===== config.mk =====
export PLATFORM = asap7
export DESIGN_NAME = mem_scan_reader_flat
export DESIGN_NICKNAME = d
export VERILOG_FILES = /design/src/rtl/mem_fsm_pkg.sv /design/src/rtl/mem_scan_reader_if.sv /design/src/rtl/mem_scan_reader.sv /design/src/flat_wrapper.sv
export SDC_FILE = /design/constraint.sdc
export NUM_CORES = 1
export LEC_CHECK = 0
export BUFFER_PORTS_ARGS = -buffer_cell BUFx2_ASAP7_75t_R
export CAP_MARGIN = 20
export CORE_ASPECT_RATIO = 1.2
export CORE_UTILIZATION = 50
export CORNER = TC
export CTS_CLUSTER_DIAMETER = 25
export CTS_CLUSTER_SIZE = 10
export DETAILED_ROUTE_END_ITERATION = 7
export GPL_ROUTABILITY_DRIVEN = 0
export PLACE_DENSITY = 0.72
export SYNTH_ARGS = -nofsm -noshare
export SYNTH_HDL_FRONTEND = slang
export SYNTH_SLANG_ARGS = --single-unit

===== constraint.sdc =====
# times in ps, capacitances in fF
create_clock -name clk -period 525 [get_ports clk]
set_input_delay 52.5 -clock clk [delete_from_list [all_inputs] [get_ports clk]]
set_output_delay 52.5 -clock clk [all_outputs]
set_load 1 [all_outputs]

===== src/rtl/mem_fsm_pkg.sv =====
// Shared definitions for the state-RAM init/scan blocks.
// Holds the scan reader state encoding and the RAM geometry constants
// used by the init FSM, the RAM wrapper and the scan reader.
package mem_fsm_pkg;

  localparam int MEM_ADDR_W = 8;
  localparam int MEM_DATA_W = 8;
  localparam int MEM_DEPTH  = 256;

  typedef enum logic [2:0] {
    IDLE,
    ISSUE,
    WAIT,
    SEND,
    DONE
  } rd_state_t;

endpackage


===== src/rtl/mem_scan_reader_if.sv =====
// RAM read port plus output beat stream of the scan reader.
// master: the reader (drives address and beats); slave: the RAM/consumer side.
// Beats move on valid && ready; read data arrives one cycle after the address.
interface mem_scan_reader_if
  import mem_fsm_pkg::*;
#(
  parameter int ADDR_W = MEM_ADDR_W,
  parameter int DATA_W = MEM_DATA_W
);

  logic [ADDR_W-1:0] mem_addr;
  logic [DATA_W-1:0] mem_rd_data;
  logic [DATA_W-1:0] out_data;
  logic [ADDR_W-1:0] out_addr;
  logic              out_valid;
  logic              out_ready;

  modport master (
    output mem_addr,
    input  mem_rd_data,
    output out_data,
    output out_addr,
    output out_valid,
    input  out_ready
  );

  modport slave (
    input  mem_addr,
    output mem_rd_data,
    input  out_data,
    input  out_addr,
    input  out_valid,
    output out_ready
  );

endinterface


===== src/rtl/mem_scan_reader.sv =====
// Sweeps every RAM location once per start, streaming (addr, data) beats and checking data == addr.
// Latency: 3 cycles per beat (issue, read, send); finish pulses 3*2^ADDR_W+1 cycles after start.
// Backpressure: the beat is held in SEND until out_ready; the sweep stalls, nothing is dropped.
module mem_scan_reader
  import mem_fsm_pkg::*;
#(
  parameter int ADDR_W = MEM_ADDR_W,
  parameter int DATA_W = MEM_DATA_W
) (
  input  logic                clk,
  input  logic                rst,
  input  logic                start,
  input  logic                check_en,
  mem_scan_reader_if.master   bus,
  output logic                busy,
  output logic                finish,
  output logic [ADDR_W:0]     err_count,
  output logic [ADDR_W-1:0]   first_err_addr,
  output logic                err_seen
);

  localparam logic [ADDR_W-1:0] LAST_ADDR = '1;

  rd_state_t         state;
  logic [ADDR_W-1:0] addr;
  logic [DATA_W-1:0] beat_data;
  logic [ADDR_W-1:0] beat_addr;
  logic              beat_valid;
  logic              chk;
  logic [DATA_W-1:0] ident;
  logic              mismatch;

  // Expected identity byte: the address truncated or zero-extended to the data width.
  always_comb begin
    ident    = DATA_W'(addr);
    mismatch = chk && (bus.mem_rd_data != ident);
  end

  assign bus.mem_addr  = addr;
  assign bus.out_data  = beat_data;
  assign bus.out_addr  = beat_addr;
  assign bus.out_valid = beat_valid;

  // Sweep FSM: issue address, capture read data and check it, hold beat until accepted.
  always_ff @(posedge clk) begin
    if (rst) begin
      state          <= IDLE;
      addr           <= '0;
      beat_data      <= '0;
      beat_addr      <= '0;
      beat_valid     <= 1'b0;
      busy           <= 1'b0;
      finish         <= 1'b0;
      err_count      <= '0;
      first_err_addr <= '0;
      err_seen       <= 1'b0;
      chk            <= 1'b0;
    end else begin
      finish <= 1'b0;
      unique case (state)
        IDLE: begin
          if (start) begin
            state          <= ISSUE;
            busy           <= 1'b1;
            addr           <= '0;
            err_count      <= '0;
            err_seen       <= 1'b0;
            first_err_addr <= '0;
            chk            <= check_en;
          end
        end
        ISSUE: begin
          // RAM registers addr at the end of this cycle.
          state <= WAIT;
        end
        WAIT: begin
          beat_data  <= bus.mem_rd_data;
          beat_addr  <= addr;
          beat_valid <= 1'b1;
          if (mismatch) begin
            err_count <= err_count + 1'b1;
            err_seen  <= 1'b1;
            if (!err_seen) begin
              first_err_addr <= addr;
            end
          end
          state <= SEND;
        end
        SEND: begin
          if (bus.out_ready) begin
            beat_valid <= 1'b0;
            if (addr == LAST_ADDR) begin
              state  <= DONE;
              finish <= 1'b1;
            end else begin
              addr  <= addr + 1'b1;
              state <= ISSUE;
            end
          end
        end
        DONE: begin
          state <= IDLE;
          busy  <= 1'b0;
        end
        default: begin
          state <= IDLE;
          busy  <= 1'b0;
        end
      endcase
    end
  end

endmodule


===== src/flat_wrapper.sv =====
// flat-port wrapper written by rule: the top's interface ports become plain ports
module mem_scan_reader_flat import mem_fsm_pkg::*;
#(
  parameter int ADDR_W = MEM_ADDR_W,
  parameter int DATA_W = MEM_DATA_W
)
  (clk, rst, start, check_en, busy, finish, err_count, first_err_addr, err_seen, bus_mem_addr, bus_mem_rd_data, bus_out_data, bus_out_addr, bus_out_valid, bus_out_ready);
  mem_scan_reader_if #(.ADDR_W(ADDR_W), .DATA_W(DATA_W)) bus_i ();
  input  logic clk;
  input  logic rst;
  input  logic start;
  input  logic check_en;
  output logic busy;
  output logic finish;
  output logic [ADDR_W:0] err_count;
  output logic [ADDR_W-1:0] first_err_addr;
  output logic err_seen;
  output wire logic [$bits(bus_i.mem_addr)-1:0] bus_mem_addr;
  input wire logic [$bits(bus_i.mem_rd_data)-1:0] bus_mem_rd_data;
  output wire logic [$bits(bus_i.out_data)-1:0] bus_out_data;
  output wire logic [$bits(bus_i.out_addr)-1:0] bus_out_addr;
  output wire logic [$bits(bus_i.out_valid)-1:0] bus_out_valid;
  input wire logic [$bits(bus_i.out_ready)-1:0] bus_out_ready;
  assign bus_mem_addr = bus_i.mem_addr;
  assign bus_i.mem_rd_data = bus_mem_rd_data;
  assign bus_out_data = bus_i.out_data;
  assign bus_out_addr = bus_i.out_addr;
  assign bus_out_valid = bus_i.out_valid;
  assign bus_i.out_ready = bus_out_ready;
  mem_scan_reader #(.ADDR_W(ADDR_W), .DATA_W(DATA_W)) u_core (.clk(clk), .rst(rst), .start(start), .check_en(check_en), .bus(bus_i), .busy(busy), .finish(finish), .err_count(err_count), .first_err_addr(first_err_addr), .err_seen(err_seen));
endmodule

==> impl_metrics.py, run 1 <==
metrics = {
    "outcome": {
        "outcome": "completed",
    },
    "synth": {
        "yosysUniqueCellTypes": 30,
        "synth.area.top_cells": "DFFHQNx1, INVx1, OA211x2, AO21x1, OR3x1",
        "async_flop_share_pct": 0,
        "netlist_area_um2": 35.8,
        "syn-instance-count": 292,
        "yosysSeqAreaShare_pct": 39.9,
        "yosysWarnings": 1,
        "synth_top_area_share_pct": 39.9,
        "synthFlopType": "DFFHQNx1",
        "syn-mean-instance-area_um2": 0.123,
        "synth.most_common_cell": "INVx1",
        "ys_ff_latch": 49,
        "yosys.area.top_type": "DFFHQNx1",
        "synth_nets": 305,
        "synthTopCellsByCount": "INVx1, DFFHQNx1, AO21x1",
    },
    "timing": {
        "rsz0062_at_grt": "no",
        "hold-worst-slack_ps": 13.5,
        "slew_viol_final": 0,
        "hold_viol": 0,
        "max_slew_margin_pct": 51.3,
        "setup_viol": 0,
        "min_period_ps": 335,
        "clock_skew_ps": 6.43,
        "fmax_ghz": 2.99,
        "tightest_slew_ps": 156,
        "period_share_pct": 63.7,
        "final.setup.tns_ps": 0,
    },
    "pwr": {
        "leakage_nw": 37.9,
        "vdd_ir_drop_max_mv": 1.67,
        "power_mw": 0.224,
        "power_density_nw_per_um2": 5380,
    },
    "clocking": {
        "insertion_delay_ps": 59,
        "h-tree-depth": 2,
        "cts_sinks": 49,
        "cts_buffers": 5,
        "holdBufCountCts": 0,
        "cts-resized-gates": 0,
        "cts_buffer_depth": 2,
        "clkTransAtPathRegs_ps": 45,
        "cts_tree": "done",
        "postCtsSetupBuffers": 0,
        "root_buffer": "BUFx2",
    },
    "placement": {
        "dp_hpwl_um": 548,
        "dpl.cell_count": 401,
        "io_buffer_count": 57,
    },
    "setup_path": {
        "critPathRequiredTime_ps": 571,
        "start_kind": "flip-flop",
        "cpPeakStageDelay_ps": 97,
        "crit_chain": "INVx1 > AND2x2 > AO221x1 > AO32x1",
        "cp.arrival_ps": 381,
        "slowest_stage": "DFFHQNx1",
        "critPathKind": "flip-flop to flip-flop",
        "end_kind": "flip-flop",
        "cpLargestDelayFamily": "flip-flops",
        "worst-path-buf-inv": 1,
        "crit_fanout": 14,
    },
    "route": {
        "drc": 0,
        "wire_per_inst_um": 1.81,
        "drtPass1Iterations": 3,
        "vias": 2751,
        "vias_per_cell": 6.73,
        "first_iter_violations": 37,
        "postRouteAntennaNets": 0,
        "routed_wl_um": 739,
    },
    "die": {
        "ioPinCount": 58,
        "die_h_um": 11.3,
        "rows": 34,
        "core_area_um2": 70.4,
        "die_w_um": 9.73,
        "dieArea_um2": 110,
        "start_util_pct": 50.9,
    },
    "layout": {
        "final_nets": 353,
        "syn2layout_area_growth_pct": 16.2,
        "insertedDiodeCount": 0,
        "fillers": 429,
        "drive_gt1_share_pct": 34.6,
        "fin_cells": 409,
    },
    "hold_path": {
        "worstHoldPathType": "primary input to flip-flop",
    },
    "global_route": {
        "grt_use_total_pct": 8.45,
        "grt_max_degree": 25,
        "globalRoute.totalOverflow": 0,
        "grt_pass1_vias": 2656,
        "grt_pass1_wl_mm": 1.19,
    },
    "job": {
        "drv_cap": 0,
    },
}
## sequential cells by signal, indices dropped and copies added, names as in the netlist
signal,flops
u_core.state,3
u_core.chk,1
u_core.bus.out_addr,8
u_core.finish,1
u_core.first_err_addr,8
u_core.bus.mem_addr,8
u_core.bus.out_data,8
u_core.bus.out_valid,1
u_core.busy,1
u_core.err_seen,1
u_core.err_count,9
## power by group
part           switching [mW]  leakage [nW]  internal [mW]
combinational          0.0184          25.8         0.0164
sequential            0.00287          10.8          0.116
clock                  0.0370          1.27         0.0328
## routing by layer
| layer | track usage [%] | vias up | routed length [um] |
|---|---|---|---|
| M1 | - | 1089 | - |
| M2 | 17.1 | 1453 | 262 |
| M3 | 17.8 | 168 | 371 |
| M4 | 2.73 | 41 | 68 |
| M5 | 3.61 | 0 | 37 |
| M6 | 0 | 0 | 0 |
| M7 | 0 | - | 0 |
## metrics by stage
stage,setup WS (ps),area [um^2],utilization (%)
5_1_grt,182,41.6,59.1
3_3_place_gp,202,40.6,57.7
2_1_floorplan,254,35.8,-
4_1_cts,195,41.6,59.1
6_report,190,41.6,59.1
3_5_place_dp,199,40.6,57.7
## path summary, 6_finish.rpt
check	start	end	slack [ps]	depth (start not counted)
setup / recovery	u_core.state[1]	u_core.first_err_addr[4]	190	4
hold / removal	start	u_core.state[0]	13	3
setup reg to reg	u_core.state[1]	u_core.first_err_addr[4]	190	4
hold reg to reg	u_core.first_err_addr[6]	u_core.first_err_addr[6]	66	2
## kinds of logic after synthesis
| group | share of synthesized area, % |
|---|---|
| compound gates | 23.5 |
| simple gates | 22.3 |
| xor+xnor | 3.58 |
| buf+inv | 10.7 |
| flops | 39.9 |
## layout by cell type, fill, tap and decap left out, drive strengths merged
| master | count |
|---|---|
| OA31 | 2 |
| NOR2 | 15 |
| XOR2 | 8 |
| NAND3 | 1 |
| OAI21 | 2 |
| DFFHQN | 49 |
| AND2 | 11 |
| AO21 | 25 |
| AO32 | 11 |
| AND3 | 16 |
| OR5 | 2 |
| NAND2 | 9 |
| OA211 | 19 |
| AOI211 | 1 |
| AOI21 | 8 |
| OR2 | 4 |
| OA21 | 3 |
| INV | 57 |
| AND5 | 1 |
| OR3 | 18 |
| OR4 | 3 |
| AO221 | 4 |
| AND4 | 7 |
| BUF | 65 |
## final cells by class
class	instances	area, um^2	share of cell area (%)
clock inverter	1	0.0729	0.175
sequential	49	14.3	34.3
timing repair buffer	58	4.24	10.2
inverter	56	2.45	5.88
clock buffer	7	0.919	2.21
multi-input combinational	170	17.7	42.5
tap	68	1.98	4.76
## tightest hold or removal path, stage by stage
cell and delay (ps):
BUFx2 17, OAI21x1 12, AOI21x1 9
Note: power is estimated with default switching activity, not from simulation.
==> inputs of run 2 (changes only) <==
ABC_AREA = 1   (was unset)
PLACE_DENSITY = 0.74   (was 0.72)
clock period = 290 ps   (was 525 ps; I/O delays follow)
==> run 2 against run 1 <==
Effect of this change: total power up 89%; sequential share of layout area down 3.2 points; wire length down 7.8%; setup slack worse by 180 ps; synthesized cell count up 8.6%; utilization up 2.4 points; maximum frequency up 20%; critical path depth up 3; flip-flop and latch count unchanged; die area up 4.9%; clock skew about the same; largest power group unchanged.
==> impl_metrics.py, run 2 <==
metrics = {
    "timing": {
        "max_slew_margin_pct": 62.9,
        "setup_viol": 0,
        "slew_viol_final": 0,
        "hold-worst-slack_ps": 3.94,
        "rsz0062_at_grt": "no",
        "period_share_pct": 96.4,
        "fmax_ghz": 3.58,
        "hold_viol": 0,
        "tightest_slew_ps": 119,
        "min_period_ps": 279,
        "clock_skew_ps": 6.46,
    },
    "die": {
        "dieArea_um2": 115,
        "die_w_um": 9.96,
        "ioPinCount": 58,
        "die_h_um": 11.5,
        "rows": 35,
        "start_util_pct": 51.0,
        "core_area_um2": 74.5,
    },
    "global_route": {
        "grt_pass1_vias": 2585,
        "grt_max_degree": 37,
        "globalRoute.totalOverflow": 0,
        "grt_use_total_pct": 7.55,
        "grt_pass1_wl_mm": 1.15,
    },
    "placement": {
        "io_buffer_count": 57,
        "dpl.cell_count": 445,
        "dp_hpwl_um": 522,
    },
    "clocking": {
        "cts_tree": "done",
        "insertion_delay_ps": 58,
        "clkTransAtPathRegs_ps": 43,
        "cts_buffer_depth": 2,
        "postCtsSetupBuffers": 0,
        "cts_buffers": 5,
        "h-tree-depth": 2,
        "cts-resized-gates": 0,
        "cts_sinks": 49,
        "root_buffer": "BUFx2",
    },
    "synth": {
        "syn-instance-count": 317,
        "netlist_area_um2": 38.0,
        "synth.most_common_cell": "INVx1",
        "async_flop_share_pct": 0,
        "yosysWarnings": 1,
        "synth_top_area_share_pct": 37.6,
        "yosysUniqueCellTypes": 21,
        "synth.area.top_cells": "DFFHQNx1, OA21x2, NAND2x1, NOR2x1, INVx1",
        "yosys.area.top_type": "DFFHQNx1",
        "ys_ff_latch": 49,
        "synthFlopType": "DFFHQNx1",
        "synth_comb_area_leader": "simple AND/OR/NAND/NOR gates",
        "syn-mean-instance-area_um2": 0.120,
        "synthSimpleGateAreaFrac_pct": 25.8,
        "synth_nets": 330,
        "synthAdderAreaFrac_pct": 0,
        "synth_compound_area_share_pct": 22.3,
        "synth_xor_area_share_pct": 5.10,
        "yosysSeqAreaShare_pct": 37.6,
        "synthTopCellsByCount": "INVx1, DFFHQNx1, NAND2x1",
    },
    "job": {
        "drv_cap": 0,
    },
    "route": {
        "drtPass1Iterations": 2,
        "vias_per_cell": 5.77,
        "drc": 0,
        "first_iter_violations": 29,
        "vias": 2670,
        "postRouteAntennaNets": 0,
        "routed_wl_um": 681,
        "wire_per_inst_um": 1.47,
    },
    "layout": {
        "layout_common_cells": "BUFx2, INVx1, DFFHQNx1",
        "final_common_cell": "BUFx2",
        "regArea_um2": 14.3,
        "largest_reg_flops": 9,
        "fillers": 445,
        "syn2layout_area_growth_pct": 20.7,
        "multiInputGateArea_um2": 20.2,
        "fin_cells": 463,
        "top_register": "u_core.err_count",
        "fin_util_pct": 61.5,
        "drive_gt1_share_pct": 40.5,
        "final_nets": 405,
        "insertedDiodeCount": 0,
    },
    "setup_path": {
        "critPathRequiredTime_ps": 332,
        "start_kind": "flip-flop",
        "slowest_stage": "DFFHQNx1",
        "cpLargestDelayFamily": "simple AND/OR/NAND/NOR gates",
        "cpPeakStageDelay_ps": 72,
        "crit_chain": "NAND2x1 > NOR2x1 > NAND2x1 > INVx1 > NOR2x1 > NAND2x1 > AOI21x1",
        "critPathKind": "flip-flop to flip-flop",
        "end_kind": "flip-flop",
        "cp.arrival_ps": 321,
        "worst-path-buf-inv": 1,
        "crit_top_cell": "NAND2x1",
        "crit_fanout": 8,
    },
    "outcome": {
        "outcome": "completed",
    },
    "pwr": {
        "leakage_nw": 42.6,
        "power_mw": 0.423,
        "power_density_nw_per_um2": 9230,
        "vdd_ir_drop_max_mv": 2.62,
    },
    "hold_path": {
        "worstHoldPathType": "primary input to flip-flop",
    },
}
## run 2: timing repair
item,4_1_cts,5_1_grt
hold endpoints to repair,13,0
hold buffers,10,0
endpoints found under the setup margin,0,0
## run 2: worst reg2reg max path, stage delays in order, from the launching register on
cell	delay (ps)
DFFHQNx1	72
NAND2x1	35
NOR2x1	22
NAND2x1	22
INVx1	26
NOR2x1	52
NAND2x1	21
AOI21x1	15
## run 2: cell families after synthesis
group,Yosys count
AO/OA/AOI/OAI,77
XOR/XNOR,12
buffers and inverters,69
flip-flops,49
AND/OR/NAND/NOR,110
## run 2: worst paths after layout
check | start | end | slack, ps | depth (start not counted)
worst min register to register | u_core.bus.out_valid | u_core.bus.out_valid | 66 | 2
worst max register to register | u_core.state[0] | u_core.err_count[1] | 11 | 7
worst min-delay path | start | u_core.state[0] | 4 | 4
worst max-delay path | u_core.state[0] | u_core.err_count[1] | 11 | 7
## run 2: power breakdown
part           internal, mW  switching, mW  total, mW
logic                0.0470         0.0539      0.101
registers             0.216        0.00640      0.222
clock network        0.0351         0.0654      0.100
total                 0.298          0.126      0.423
## run 2: routing by layer
layer	part of all wire, %	routed length, um	GRT usage [%]	up-vias
M1	-	-	-	1126
M2	38	260	16.4	1382
M3	48	330	15.3	127
M4	8.4	57	2.16	35
M5	4.8	33	2.87	0
M6	0	0	0	0
M7	0	0	0	-
## run 2: final cells by class
type	instances	share of cell area [%]
inverter	58	5.60
timing repair buffer	79	13.2
tap	70	4.45
clock inverter	2	0.318
multi-input combinational	199	44.0
sequential	49	31.2
clock buffer	6	1.24
## run 2: metrics by stage
step	setup TNS (ps)	area, um^2	setup WS [ps]
after detailed placement	0	44.4	17.2
final	0	45.9	10.5
after global placement	0	44.4	19.1
after floorplan	-5.07	38.0	-2.54
after CTS	0	45.9	11.2
after global routing	0	45.9	0.982
==> inputs of run 3 (changes only) <==
MAX_ROUTING_LAYER = M5   (was unset)
PLACE_DENSITY = 0.87   (was 0.74)
==> run 3 against run 2 <==
Effect of this change: total power is 1.4% higher; combinational power hardly changed; critical path depth is 1 higher; setup slack better by 0.76 ps; clock power is 6% higher; clock skew is 0.51 ps higher; sequential power hardly changed; non-clock buffer count is 1 lower; critical path type unchanged; largest power group unchanged.
==> impl_metrics.py, run 3 (synthesis gave the netlist of run 2 again) <==
metrics = {
    "timing": {
        "setup_viol": 0,
        "hold_viol": 0,
        "tightest_slew_ps": 80.3,
        "max_slew_margin_pct": 74.9,
        "period_share_pct": 96.1,
        "rsz0062_at_grt": "no",
        "min_period_ps": 279,
        "fmax_ghz": 3.59,
        "hold-worst-slack_ps": 3.61,
        "slew_viol_final": 0,
        "clock_skew_ps": 6.97,
        "setup_ws_ps": 11.3,
    },
    "clocking": {
        "root_buffer": "BUFx2",
        "insertion_delay_ps": 59,
        "h-tree-depth": 2,
        "cts_buffers": 5,
        "cts_sinks": 49,
        "cts_tree": "done",
        "cts_buffer_depth": 2,
        "clkTransAtPathRegs_ps": 49,
    },
    "setup_path": {
        "cpLargestDelayFamily": "flip-flops",
        "crit_top_cell": "NOR2x1",
        "critPathKind": "flip-flop to flip-flop",
        "crit_chain": "XOR2x1 > NAND2x1 > NOR2x1 > AOI21x1 > OAI21x1 > BUFx3 > AND2x2 > NOR2x1",
        "cpPeakStageDelay_ps": 83,
        "crit_fanout": 16,
        "start_kind": "flip-flop",
        "r2r-start": "u_core.bus.mem_addr[2]",
        "slowest_stage": "DFFHQNx1",
        "critPathRequiredTime_ps": 337,
        "cp.arrival_ps": 326,
        "worst-path-buf-inv": 1,
        "cp-startpoint": "u_core.bus.mem_addr[2]",
        "end_kind": "flip-flop",
    },
    "global_route": {
        "grt_use_total_pct": 9.96,
        "globalRoute.totalOverflow": 0,
        "grt_pass1_vias": 2633,
        "grt_pass1_wl_mm": 1.15,
        "grt_max_degree": 29,
    },
    "placement": {
        "dpl-instance-area_um2": 44.3,
        "dp_slack_ps": 16.4,
        "dpl.cell_count": 443,
        "dp_hpwl_um": 551,
        "io_buffer_count": 57,
    },
    "route": {
        "wirelength_m2_um": 257,
        "drtPass1Iterations": 2,
        "vias_per_cell": 5.87,
        "first_iter_violations": 18,
        "dr_wl_m3_um": 344,
        "vias": 2710,
        "drc": 0,
        "routed_wl_um": 702,
        "wire_per_inst_um": 1.52,
        "wl_m4_um": 70,
        "postRouteAntennaNets": 0,
        "routed.top_layer": "M5",
    },
    "layout": {
        "fin_cells": 462,
        "final_common_cell": "BUFx2",
        "final_nets": 404,
        "syn2layout_area_growth_pct": 21.4,
        "layout_common_cells": "BUFx2, INVx1, DFFHQNx1",
        "insertedDiodeCount": 0,
        "fillers": 406,
        "final_design_area_no_fill_um2": 46.1,
        "drive_gt1_share_pct": 40.6,
        "top_register": "u_core.err_count",
        "largest_reg_flops": 9,
    },
    "pwr": {
        "vdd_ir_drop_max_mv": 2.72,
        "leakage_nw": 42.4,
        "power_density_nw_per_um2": 9310,
        "power_mw": 0.429,
    },
    "die": {
        "rows": 35,
        "die_w_um": 9.96,
        "ioPinCount": 58,
        "die_h_um": 11.5,
        "start_util_pct": 51.0,
        "dieArea_um2": 115,
        "core_area_um2": 74.5,
    },
    "hold_path": {
        "worstHoldPathType": "primary input to flip-flop",
        "min_from": "bus_mem_rd_data[0]",
    },
    "outcome": {
        "outcome": "completed",
    },
    "job": {
        "drv_cap": 0,
    },
}
## run 3: layout make-up
cell class                 count  area [um^2]  area share, %
multi-input combinational    199         20.3           43.9
sequential                    49         14.3           31.0
timing repair buffer          78         6.01           13.0
inverter                      58         2.57           5.56
tap                           70         2.04           4.43
clock buffer                   6        0.569           1.23
clock inverter                 2        0.394          0.854
## run 3: path summary, 6_finish.rpt
kind                            slack, ps                        to  cells after the start
worst max-delay path                   11  u_core.first_err_addr[3]                      8
worst min-delay path                    4    u_core.bus.out_data[0]                      3
worst max register to register         11  u_core.first_err_addr[3]                      8
worst min register to register         66      u_core.bus.out_valid                      2
## run 3: power by group
| part | internal, mW | total [mW] | switching, mW |
|---|---|---|---|
| Combinational | 0.0471 | 0.102 | 0.0545 |
| Sequential | 0.216 | 0.222 | 0.00659 |
| Clock | 0.0364 | 0.106 | 0.0692 |
| Total | 0.299 | 0.429 | 0.130 |
## run 3: stage by stage
stage	TNS, ps	util, %
3_5_place_dp	0	59.5
4_1_cts	0	61.8
3_3_place_gp	0	59.5
2_1_floorplan	-5.07	-
5_1_grt	0	61.9
6_report	0	61.9
## run 3: tightest hold or removal path, stage by stage
cell and delay [ps]:
BUFx2 15, BUFx2 20, OA21x2 23
## run 3: repair_timing
| item | in CTS | in global routing |
|---|---|---|
| endpoints found under the setup margin | 0 | 3 |
| hold buffers | 11 | 0 |
| endpoints found under the hold margin | 13 | 0 |
| gates resized for setup | 0 | 1 |
| setup buffers | 0 | 0 |
## run 3: metal layers
layer | track usage, % | vias to the layer above
M1 | - | 1125
M2 | 16.6 | 1386
M3 | 15.7 | 158
M4 | 1.91 | 41
M5 | 2.94 | 0
M6 | - | 0
M7 | - | -
